==> src/rtl/csa_stream_accumulator.sv <==
// Streaming group accumulator: each beat's lanes are folded into a redundant
// carry-save pair, and one carry-propagate add resolves the pair at group end.
module csa_stream_accumulator #(
  parameter int IN_WIDTH  = 18,
  parameter int LANES     = 3,
  parameter int ACC_WIDTH = 32,
  parameter int CNT_WIDTH = 16
) (
  input  logic                      clk,
  input  logic                      rst,
  input  logic                      in_valid,
  output logic                      in_ready,
  input  logic [LANES*IN_WIDTH-1:0] in_data,
  input  logic                      in_last,
  output logic                      out_valid,
  input  logic                      out_ready,
  output logic [ACC_WIDTH-1:0]      out_sum,
  output logic [CNT_WIDTH-1:0]      out_count
);

  typedef enum logic [1:0] {ACCUM, RESOLVE, OUTPUT} state_t;

  state_t               state;
  logic [ACC_WIDTH-1:0] acc_s;
  logic [ACC_WIDTH-1:0] acc_c;
  logic [ACC_WIDTH-1:0] nxt_s;
  logic [ACC_WIDTH-1:0] nxt_c;
  logic [CNT_WIDTH-1:0] cnt;

  function automatic logic [ACC_WIDTH-1:0] csa_sum(input logic [ACC_WIDTH-1:0] a,
                                                   input logic [ACC_WIDTH-1:0] b,
                                                   input logic [ACC_WIDTH-1:0] c);
    return a ^ b ^ c;
  endfunction

  // Carry weight is one bit higher; the shift drops anything past the top bit.
  function automatic logic [ACC_WIDTH-1:0] csa_carry(input logic [ACC_WIDTH-1:0] a,
                                                     input logic [ACC_WIDTH-1:0] b,
                                                     input logic [ACC_WIDTH-1:0] c);
    return ((a & b) | (a & c) | (b & c)) << 1;
  endfunction

  function automatic logic [CNT_WIDTH-1:0] sat_inc(input logic [CNT_WIDTH-1:0] v);
    return (&v) ? v : v + 1'b1;
  endfunction

  always_comb begin
    logic [ACC_WIDTH-1:0] op;
    logic [ACC_WIDTH-1:0] ts;
    logic [ACC_WIDTH-1:0] tc;
    nxt_s = acc_s;
    nxt_c = acc_c;
    op    = '0;
    ts    = '0;
    tc    = '0;
    for (int k = 0; k < LANES; k++) begin
      op    = {{(ACC_WIDTH-IN_WIDTH){1'b0}}, in_data[k*IN_WIDTH +: IN_WIDTH]};
      ts    = csa_sum(nxt_s, nxt_c, op);
      tc    = csa_carry(nxt_s, nxt_c, op);
      nxt_s = ts;
      nxt_c = tc;
    end
  end

  always_ff @(posedge clk) begin
    if (rst) begin
      state     <= ACCUM;
      in_ready  <= 1'b1;
      out_valid <= 1'b0;
      acc_s     <= '0;
      acc_c     <= '0;
      cnt       <= '0;
      out_sum   <= '0;
      out_count <= '0;
    end else begin
      case (state)
        ACCUM: begin
          if (in_valid && in_ready) begin
            acc_s <= nxt_s;
            acc_c <= nxt_c;
            cnt   <= sat_inc(cnt);
            if (in_last) begin
              state    <= RESOLVE;
              in_ready <= 1'b0;
            end
          end
        end
        // The only carry-propagate add in the block happens here, once per group.
        RESOLVE: begin
          out_sum   <= acc_s + acc_c;
          out_count <= cnt;
          acc_s     <= '0;
          acc_c     <= '0;
          cnt       <= '0;
          state     <= OUTPUT;
          out_valid <= 1'b1;
        end
        OUTPUT: begin
          if (out_ready) begin
            state     <= ACCUM;
            out_valid <= 1'b0;
            in_ready  <= 1'b1;
          end
        end
        default: begin
          state     <= ACCUM;
          in_ready  <= 1'b1;
          out_valid <= 1'b0;
        end
      endcase
    end
  end

endmodule

==> config.mk <==
export PLATFORM = ihp-sg13g2
export DESIGN_NAME = csa_stream_accumulator
export DESIGN_NICKNAME = d
export VERILOG_FILES = /design/src/rtl/csa_stream_accumulator.sv
export SDC_FILE = /design/constraint.sdc
export NUM_CORES = 1
export LEC_CHECK = 0
export CAP_MARGIN = 20
export CORE_AREA = 22 22 196 199
export CTS_CLUSTER_SIZE = 7
export DETAILED_ROUTE_END_ITERATION = 6
export DIE_AREA = 0 0 218 221
export DONT_BUFFER_PORTS = 1
export MAX_ROUTING_LAYER = Metal4
export PLACE_DENSITY_LB_ADDON = 0.1
export SYNTH_ARGS = -nofsm -noshare
export SYNTH_HDL_FRONTEND = slang
export SYNTH_SLANG_ARGS = --single-unit
==> constraint.sdc <==
create_clock -name clk -period 4.95 [get_ports clk]
set_input_delay 0.7425 -clock clk [delete_from_list [all_inputs] [get_ports clk]]
set_output_delay 0.7425 -clock clk [all_outputs]
set_load 0.005 [all_outputs]
==> results of run 1 <==
==> cell usage after synthesis, types with 2 or more instances <==
cell type  count  area (um2)
a21o_1        14         178
a21oi_1      140        1270
a221oi_1       5        72.6
a22oi_1       50         542
and2_1         8        72.6
and3_1         7        88.9
and4_1         2        29.0
buf_1         91         660
buf_2         10        90.7
buf_4          2        29.0
buf_8          7         165
dfrbpq_1     131        6420
inv_1         22         120
mux2_1         2        36.3
nand2_1      154        1120
nand2b_1       5        45.4
nand3_1       22         200
nand3b_1      13         165
nand4_1        6        65.3
nor2_1       184        1340
nor2_2         2        21.8
nor2b_1        9        81.6
nor3_1        25         227
nor4_1         5        54.4
o21ai_1       79         717
or2_1         13         118
or3_1          3        38.1
xnor2_1      129        1870
xor2_1        31         450
==> metal layers <==
metal   track usage (%)  vias to the layer above  part of all wire (%)
Metal1                -                     4101                     -
Metal2             21.4                     3287                    55
Metal3             13.3                       82                    44
Metal4            0.140                        0                   1.4
Metal5                -                        -                     0
==> power by group <==
| group | switching, W | internal, W | total (W) |
|---|---|---|---|
| sequential | 0.0000964 | 0.00157 | 0.00166 |
| clock | 0.000393 | 0.000958 | 0.00135 |
| combinational | 0.000483 | 0.000361 | 0.000844 |
| total | 0.000972 | 0.00289 | 0.00386 |
==> state kept, by name (all words and copies together), names as in the netlist <==
register / cells
cnt: 16
state: 2
out_sum: 32
out_valid: 1
in_ready: 1
acc_s: 32
acc_c: 31
out_count: 16
==> stage by stage <==
stage / power, W / std cells
global route: 0.00405 / 1289
floorplan: 0.00239 / 1306
global placement: 0.00249 / 1237
finish: 0.00386 / 1289
CTS: 0.00388 / 1289
detailed placement: 0.00251 / 1237
==> cell families (layout without fill, tap and decap cells) <==
group | Yosys count | in the layout | share of synthesized area, %
xor gates and xnor gates | 160 | 160 | 14.2
muxes | 2 | 2 | 0.222
buffers and inverters | 132 | 115 | 6.52
other | 1 | 131 | 0.0444
AOI/OAI and AO/OA | 288 | 288 | 17.0
DFF | 131 | 131 | 39.3
and+or+nand+nor | 462 | 462 | 22.7
==> placed cells by master, fill, tap and decap left out, drive strengths merged <==
cell type,n
or3,3
nand4,6
xnor2,129
xor2,31
buf,90
and3,8
nand2,155
mux2,2
inv,25
and4,2
a22oi,50
a221oi,5
nand3b,13
dfrbpq,131
a21oi,140
or4,1
o21ai,79
and2,9
nor3,25
nand2b,5
nor4,5
tiehi,131
nor2b,9
nand3,22
or2,13
a21o,14
nor2,186
==> worst paths after layout <==
kind / startpoint / depth (start not counted) / to
min: cnt[10] / 2 / out_count[10]
max: cnt[0] / 12 / cnt[10]
max reg2reg: cnt[0] / 12 / cnt[10]
min reg2reg: cnt[10] / 2 / out_count[10]
==> worst register-to-register path, stage by stage (launching register included) <==
cell and delay (ns):
dfrbpq_1 0.25, and3_1 0.19, and4_1 0.23, and3_1 0.21, and3_2 0.19, and3_1 0.14
and2_2 0.12, nand2_2 0.07, o21ai_1 0.23, nor2_2 0.15, buf_1 0.16, nand4_1 0.08
a21oi_1 0.07
==> layout make-up <==
type	count	area (um2)
fillers	1646	12100
multi-input cells	912	8850
flip-flops and latches	131	6420
clock buffers	49	1500
tie cells	131	951
repair buffers	41	298
inverters	22	120
clock inverters	3	16.3
==> summary.md, run 1 <==
| Metric | Value |
|---|---|
| GRT Total Usage | `11.8%` |
| Share of cells above drive strength 1 | `between 4 and 5%` |
| Metal3 routed WL | `13.3 mm` |
| CTS Sinks | `131` |
| Setup slack, reg-to-reg | `2.74 ns` |
| Sequential element share of the synthesized area | `39.3%` |
| CP startpoint kind | `flop` |
| Max-fanout violation count | `1` |
| # rows | `46` |
| Die footprint | `0.0482 mm2` |
| Initial antenna violation count | `0` |
| Root buffer cell | `buf_8` |
| P_leak | `835 nW` |
| Largest net degree at the start of global routing | `124` |
| IO Port Bufs | `0` |
| Setup TNS | `0 ns` |
| Final hold vios | `0` |
| Cells after Synth | `1176` |
| Setup bufs post-CTS | `0` |
| Final HPWL DP | `23.0 mm` |
| Critical Path, Cell by Cell | `and3_1, and4_1, and3_1, and3_2, and3_1, and2_2, nand2_2, o21ai_1, nor2_2, buf_1, nand4_1, a21oi_1` |
| Max-Cap Viols | `0` |
| Routed vias/inst | `5.80` |
| Clock Latency Late Sink | `0.37 ns` |
| CTS tree | `built` |
| Relative slew slack | `81.4%` |
| First drt pass iteration count | `4` |
| Failing checks | `max-fanout violations` |
| First-pass GRT wire length | `47.9 mm` |
| Crit path time final | `about 2.2 ns` |
| # diodes | `0` |
| Pre-CTS setup slack | `2.63 ns` |
| Syn-to-layout area delta | `11.1%` |
| Final setup vio count | `0` |
| Peak Freq | `0.453 GHz` |
| Metal4 WL | `between 400 and 500 um` |
| Minimum hold slack | `about 0.30 ns` |
| Most frequent CP cell | `and3_1` |
| CP peak stage delay | `approximately 0.25 ns` |
| Post-CTS sizing | `0` |
| CP max stage cell | `dfrbpq_1` |
| Vias in the first global route | `7551` |
| Max Clock Skew | `0.0113 ns` |
| Max FO, Critical Path | `8` |
| Largest delay share family, worst path | `simple AND/OR/NAND/NOR gates` |
| Hold Path Class | `flop to flop` |
| P per Cell Area | `about 210 mW/mm2` |
| GP Congestion | `0.647` |
| WL Metal2 | `about 17 mm` |
| Mean post-synth cell area | `13.9 um2` |
| Final period util | `44.6%` |
| Worst slew pin tran | `0.465 ns` |
| Core region area | `0.0302 mm2` |
| Post-DRT Antenna Nets | `0` |
| H-tree depth | `5` |
| Synthesis warning total | `1` |
| Gr ovfl total | `0` |
| CP Class | `flop to flop` |
| Tapcells | `0` |
| Synth unique cells | `34` |
| Worst Setup End Kind | `flop` |
| Required @ worst endpoint | `5.19 ns` |
| Post-Syn Area | `0.0163 mm2` |
| Finished Cell Area | `0.0182 mm2` |
| IR Drop Worst-Case VDD | `0.00879 V` |
| Ys flop type | `dfrbpq_1` |
| First DRT Iteration DRCs | `330` |
| Initial core utilization | `54.1%` |
| Die width | `218 um` |
| Total CTS buffers | `49` |
| Buffers & Inverters on Critical Path | `1` |
| CTS Buffer Depth | `3` |
| RSZ-0062 raised after global routing | `no` |
| Run status | `complete, but fails checks` |
| Chip height | `221 um` |
| Hold_buf cts | `0` |
| Final Worst Setup Slack | `~2.7 ns` |
| I/O pin cnt | `109` |
| Layout Nets | `1347` |
| Final WL | `30.2 mm` |
| Placed Area | `0.0166 mm2` |
| WP data arrival | `2.45 ns` |
| Max Slew Vio Count | `0` |
| Routed wire length per instance | `23.5 um` |
| Synth Register Bits | `roughly 130` |
| Final Util | `60.1%` |
| Reg clk slew, reported paths | `~0.02 ns` |
| Vias | `7470` |
| # DRC | `0` |
(Power assumes the default switching activity.)
==> run 2: changes to the inputs <==
==> constraint.sdc (replaced) <==
create_clock -name clk -period 2.3 [get_ports clk]
set_input_delay 0.345 -clock clk [delete_from_list [all_inputs] [get_ports clk]]
set_output_delay 0.345 -clock clk [all_outputs]
set_load 0.005 [all_outputs]
==> summary.md, run 2 (synthesized netlist as in run 1, its figures left out) <==
| Metric | Value |
|---|---|
| Share of cells above drive strength 1 | `4.70% (+0.51 points)` |
| FILL cells | `1614 (-1.9%)` |
| Syn-to-layout area delta | `11.6%` |
| Commonest non-fill, non-tap cell in the layout | `nor2_1` |
| Worst slew pin tran | `0.437 ns (-0.0279 ns)` |
| CP max stage cell | `dfrbpq_1` |
| RSZ-0062 raised after global routing | `no` |
| Root buffer cell | `buf_8` |
| Routed vias/inst | `5.82 (+0.47%)` |
| GP Congestion | `0.654 (+1.1%)` |
| H-tree depth | `5 (unchanged)` |
| Final setup vio count | `0 (unchanged)` |
| Max Slew Vio Count | `0 (unchanged)` |
| Hold Crit Start | `rst` |
| CP Class | `flop to flop` |
| Power Total | `0.00831 W (+120%)` |
| Die footprint | `0.0482 mm2 (unchanged)` |
| Die width | `218 um (unchanged)` |
| Vias in the first global route | `7621 (+0.93%)` |
| P per Cell Area | `455 mW/mm2 (+110%)` |
| Hold depth | `1 (-1)` |
| Crit path time final | `2.17 ns (-0.0377 ns)` |
| Routed wire length per instance | `23.1 um (-1.7%)` |
| I/O pin cnt | `109 (unchanged)` |
| Switch Pwr | `0.00208 W (+110%)` |
| CTS Buffer Depth | `3 (unchanged)` |
| # DRC | `0 (unchanged)` |
| Biggest regs | `acc_s: 32 flops, out_sum: 32 flops, acc_c: 31 flops` |
| Relative slew slack | `82.6% (+1.1 points)` |
| Post-CTS sizing | `0 (unchanged)` |
| Core region area | `0.0302 mm2 (unchanged)` |
| # rows | `46 (unchanged)` |
| Tapcells | `0 (unchanged)` |
| IR Drop Worst-Case VDD | `0.0102 V (+16%)` |
| Clock Latency Late Sink | `0.37 ns (about the same)` |
| WP depth | `12 (unchanged)` |
| Final period util | `94.3% (+50 points)` |
| Setup bufs post-CTS | `0 (unchanged)` |
| Clock network power share | `35.0% (about the same)` |
| Initial antenna violation count | `0 (unchanged)` |
| P_leak | `840 nW (+0.53%)` |
| Reg clk slew, reported paths | `0.02 ns (about the same)` |
| Most frequent cells in the layout | `184 x nor2_1, 154 x nand2_1, 140 x a21oi_1` |
| Final HPWL DP | `22.6 mm (-1.7%)` |
| Largest net degree at the start of global routing | `124 (unchanged)` |
| GRT Total Usage | `11.7% (-0.056 points)` |
| Worst Hold End | `out_count[4]` |
| Internal power | `0.00622 W (+120%)` |
| CP startpoint kind | `flop` |
| Required @ worst endpoint | `2.54 ns (-2.65 ns)` |
| Reg2reg start | `cnt[0]` |
| Setup TNS | `0 ns (unchanged)` |
| Critical Path, Cell by Cell | `and3_2, and4_1, and3_1, and3_2, and3_1, and2_2, nand2_2, o21ai_1, buf_1, buf_1, o21ai_1, a21oi_1` |
| Final hold vios | `0 (unchanged)` |
| Hold Path Class | `primary input to flop` |
| Logic gate share of total power | `22.0% (about the same)` |
| Failing checks | `max-fanout violations` |
| CTS Sinks | `131 (unchanged)` |
| Layout Nets | `1357 (+0.74%)` |
| Run status | `complete, but fails checks` |
| First drt pass iteration count | `6 (+2)` |
| Flop pwr share | `43.1% (about the same)` |
| Setup slack, reg-to-reg | `0.13 ns (-2.61 ns)` |
| Post-DRT Antenna Nets | `0 (unchanged)` |
| Vias | `7563 (+1.2%)` |
| First DRT Iteration DRCs | `321 (-2.7%)` |
| CP peak stage delay | `0.25 ns (about the same)` |
| Peak Freq | `0.461 GHz (+1.7%)` |
| Max FO, Critical Path | `8 (unchanged)` |
| Total CTS buffers | `49 (unchanged)` |
| WP data arrival | `2.41 ns (-0.04 ns)` |
| Max-fanout violation count | `1 (unchanged)` |
| Max-Cap Viols | `0 (unchanged)` |
| R2R depth | `12 (unchanged)` |
| Initial core utilization | `54.1% (unchanged)` |
| CTS tree | `built` |
| First-pass GRT wire length | `47.7 mm (-0.32%)` |
| Chip height | `221 um (unchanged)` |
| Final WL | `30.0 mm (-0.97%)` |
| Buffers & Inverters on Critical Path | `2 (+1)` |
| Max Clock Skew | `0.00815 ns (-0.00318 ns)` |
| Largest delay share family, worst path | `simple AND/OR/NAND/NOR gates` |
| Switching share of power | `25.1% (-0.11 points)` |
| # diodes | `0 (unchanged)` |
| IO Port Bufs | `0 (unchanged)` |
| Worst Setup End Kind | `flop` |
| Gr ovfl total | `0 (unchanged)` |
| R2R Path End | `cnt[3]` |
| Hold_buf cts | `0 (unchanged)` |
==> run 2: how the worst max path moves through the flow <==
stage            from  endpoint
2_1_floorplan  cnt[0]   cnt[12]
3_3_place_gp   cnt[0]   cnt[12]
3_5_place_dp   cnt[0]   cnt[12]
4_1_cts        cnt[0]   cnt[12]
5_1_grt        cnt[0]    cnt[0]
6_report       cnt[0]    cnt[3]
==> run 2: metrics by stage <==
step	setup WS, ns	std cells	hold WS [ns]	util, %	instance area (um2)
after global routing	0.00804	1299	0.0443	60.4	18200
final	0.130	1299	0.0380	60.4	18200
after global placement	0.219	1247	0.303	55.3	16700
after detailed placement	0.148	1247	0.301	55.3	16700
after floorplan	0.344	1306	0.279	-	17300
after CTS	0.0662	1299	0.0553	60.4	18200
==> run 2: routing by layer <==
layer / track usage [%] / vias up / routed length (um)
Metal5: - / - / 0
Metal4: 0.205 / 0 / 667
Metal3: 13.2 / 104 / 13100
Metal2: 21.3 / 3333 / 16200
Metal1: - / 4126 / -
==> run 2: power by group through the flow <==
| stage | clock (W) | combinational, W | sequential [W] |
|---|---|---|---|
| 2_1_floorplan | 0 | 0.00171 | 0.00344 |
| 3_3_place_gp | 0 | 0.00177 | 0.00360 |
| 3_5_place_dp | 0 | 0.00181 | 0.00360 |
| 4_1_cts | 0.00294 | 0.00182 | 0.00358 |
| 5_1_grt | 0.00306 | 0.00204 | 0.00361 |
| 6_report | 0.00290 | 0.00182 | 0.00358 |
==> run 2: area by class of cell <==
type / count / area, um2 / area share [%]
Clock inverter: 3 / 16.3 / 0.0895
Timing Repair Buffer: 51 / 381 / 2.09
Inverter: 22 / 120 / 0.657
Tie cell: 131 / 951 / 5.21
Sequential cell: 131 / 6420 / 35.2
Multi-Input combinational cell: 912 / 8850 / 48.5
Clock buffer: 49 / 1500 / 8.25
==> run 3: changes to the inputs <==
--- a/config.mk
+++ b/config.mk
@@ -5,11 +5,12 @@
 export SDC_FILE = /design/constraint.sdc
 export NUM_CORES = 1
 export LEC_CHECK = 0
+export ABC_AREA = 1
 export CAP_MARGIN = 20
-export CORE_AREA = 22 22 196 199
+export CORE_AREA = 22 22 189 192
 export CTS_CLUSTER_SIZE = 7
 export DETAILED_ROUTE_END_ITERATION = 6
-export DIE_AREA = 0 0 218 221
+export DIE_AREA = 0 0 211 214
 export DONT_BUFFER_PORTS = 1
 export MAX_ROUTING_LAYER = Metal4
 export PLACE_DENSITY_LB_ADDON = 0.1
==> summary.md, run 3 <==
| Metric | Value |
|---|---|
| IO Port Bufs | `0 (unchanged)` |
| Core region area | `0.0277 mm2 (-8.3%)` |
| Commonest non-fill, non-tap cell in the layout | `nand2_1` |
| CTS Sinks | `131 (unchanged)` |
| Hold Path Class | `primary input to flop` |
| Placed cell count | `1257 (+0.80%)` |
| Final WL | `28.8 mm (-3.7%)` |
| Synth unique cells | `31 (-8.8%)` |
| Run status | `complete, but fails checks` |
| CP max stage cell | `dfrbpq_1` |
| P per Cell Area | `405 mW/mm2 (-11%)` |
| Worst Setup End Kind | `flop` |
| Power Total | `0.00713 W (-14%)` |
| RSZ-0062 raised after global routing | `yes` |
| Yosys top cell by area | `dfrbpq_1` |
| Die footprint | `0.0452 mm2 (-6.3%)` |
| First DRT Iteration DRCs | `327 (+1.9%)` |
| Vias in the first global route | `7250 (-4.9%)` |
| Max Clock Skew | `0.00749 ns (-0.000669 ns)` |
| Final hold vios | `0 (unchanged)` |
| Layout Nets | `1385 (+2.1%)` |
| Post-Syn Area | `0.0150 mm2 (-8.3%)` |
| P_leak | `716 nW (-15%)` |
| Max FO, Critical Path | `5 (-3)` |
| GRT Total Usage | `12.0% (+0.28 points)` |
| Synthesis warning total | `1 (unchanged)` |
| Chip height | `214 um (-3.2%)` |
| Worst slew pin tran | `0.389 ns (-0.0485 ns)` |
| CP peak stage delay | `0.20 ns (-0.05 ns)` |
| # diodes | `0 (unchanged)` |
| Synth cell count leaders | `259 x nand2_1, 131 x dfrbpq_1, 125 x a21oi_1, 117 x inv_1, 80 x o21ai_1` |
| Crit path time final | `2.27 ns (+0.100 ns)` |
| Required @ worst endpoint | `2.55 ns (about the same)` |
| Synth top area share | `42.8% (+3.5 points)` |
| CP Class | `flop to flop` |
| Finished Cell Area | `0.0176 mm2 (-3.4%)` |
| # rows | `44 (-4.3%)` |
| Final period util | `98.7% (+4.3 points)` |
| Mean post-synth cell area | `13.3 um2 (-4.4%)` |
| Biggest regs | `acc_s: 32 flops, out_sum: 32 flops, acc_c: 31 flops` |
| Ys flop type | `dfrbpq_1` |
| Most common cell in the netlist | `nand2_1` |
| First drt pass iteration count | `4 (-2)` |
| Initial core utilization | `54.1% (about the same)` |
| Relative slew slack | `84.5% (+1.9 points)` |
| CTS Buffer Depth | `3 (unchanged)` |
| Minimum hold slack | `0.0394 ns (+0.00141 ns)` |
| IR Drop Worst-Case VDD | `0.00885 V (-13%)` |
| Share of cells above drive strength 1 | `10.1% (+5.4 points)` |
| GP Congestion | `0.655 (about the same)` |
| Final Util | `63.6% (+3.2 points)` |
| Max-fanout violation count | `1 (unchanged)` |
| Peak Freq | `0.441 GHz (-4.4%)` |
| Routed wire length per instance | `21.7 um (-5.8%)` |
| Initial antenna violation count | `0 (unchanged)` |
| Largest net degree at the start of global routing | `73 (-41%)` |
| CP startpoint kind | `flop` |
| Vias | `7216 (-4.6%)` |
| First-pass GRT wire length | `45.2 mm (-5.2%)` |
| Reg clk slew, reported paths | `0.02 ns (about the same)` |
| Synth Register Bits | `131 (unchanged)` |
| Final setup vio count | `0 (unchanged)` |
| Sequential element share of the synthesized area | `42.8% (+3.5 points)` |
| Cells after Synth | `1128 (-4.1%)` |
| Routed vias/inst | `5.44 (-6.6%)` |
| H-tree depth | `5 (unchanged)` |
| Root buffer cell | `buf_8` |
| Post-DRT Antenna Nets | `0 (unchanged)` |
| Max Slew Vio Count | `0 (unchanged)` |
| Most frequent CP cell | `nand2_2` |
| Tapcells | `0 (unchanged)` |
| Most frequent cells in the layout | `255 x nand2_1, 131 x tiehi, 128 x dfrbpq_1` |
| Max-Cap Viols | `0 (unchanged)` |
| Fin cells | `1327 (+2.2%)` |
| Gr ovfl total | `0 (unchanged)` |
| Syn-to-layout area delta | `17.5%` |
| Die width | `211 um (-3.2%)` |
| CTS tree | `built` |
| Failing checks | `max-fanout violations` |
| Clock Latency Late Sink | `0.37 ns (about the same)` |
| Final HPWL DP | `22.6 mm (-0.31%)` |
| FILL cells | `1492 (-7.6%)` |
| # DRC | `0 (unchanged)` |
| WP data arrival | `2.52 ns (+0.11 ns)` |
| Synth top area cells | `dfrbpq_1 43%, nand2_1 13%, a21oi_1 7.6%, o21ai_1 4.8%, xnor2_1 4.6%` |
| I/O pin cnt | `109 (unchanged)` |
| Total CTS buffers | `49 (unchanged)` |
| Placed Area | `0.0159 mm2 (-5.0%)` |
-- run 3: final timing paths --
path | from | slack [ns] | depth (start not counted) | to
worst max-delay path | acc_s[1] | 0.03 | 33 | out_sum[31]
worst min-delay path | rst | 0.04 | 1 | acc_c[4]
worst max register to register | acc_s[1] | 0.03 | 33 | out_sum[31]
worst min register to register | out_count[7] | 0.30 | 2 | out_count[7]
-- run 3: cell type report --
type | count | area [um2] | share of cell area (%)
sequential | 131 | 6420 | 36.5
inverter | 128 | 726 | 4.12
timing repair buffer | 59 | 455 | 2.59
clock buffer | 49 | 1500 | 8.54
multi-input combinational | 826 | 7540 | 42.8
clock inverter | 3 | 16.3 | 0.0927
tie | 131 | 951 | 5.40
-- run 3: power by group --
| group | internal, W | switching (W) | total [W] |
|---|---|---|---|
| Sequential | 0.00324 | 0.0000583 | 0.00330 |
| Combinational | 0.000356 | 0.000570 | 0.000927 |
| Clock | 0.00206 | 0.000839 | 0.00290 |
| Total | 0.00566 | 0.00147 | 0.00713 |
-- run 3: kinds of logic (layout without fill, tap and decap cells) --
group,count (synthesis),count (layout),share of synthesized area [%]
AOI/OAI and AO/OA,235,235,14.8
xor gates and xnor gates,64,64,6.20
buffers and inverters,170,239,7.13
DFF,131,131,42.8
other,1,131,0.0484
and+or+nand+nor,527,527,29.0
-- run 3: per-stage QoR --
step	setup TNS, ns	setup WS (ns)
after global routing	-0.966	-0.162
final	0	0.0303
after detailed placement	-0.178	-0.0296
after CTS	0	0.00585
after floorplan	0	0.213
after global placement	0	0.0670
-- run 3: metal layers --
layer | track usage, % | routed length [um]
Metal5 | - | 0
Metal4 | 0 | 364
Metal3 | 13.7 | 12700
Metal2 | 21.8 | 15700
-- run 3: critical path: cells and delay by family, from the launching register on --
kind               cells  cell delay, ns
DFF                    1            0.20
AOI/OAI and AO/OA      1            0.16
and+or+nand+nor       32            1.78
-- run 3: repair_timing --
| item | in CTS | in global routing |
|---|---|---|
| cloned | 0 | 0 |
| gates resized for setup | 1 | 20 |
| hold buffers | 0 | 0 |
| endpoints found under the setup margin | 9 | 24 |
| setup buffers | 1 | 17 |
| pin swaps | 1 | 3 |
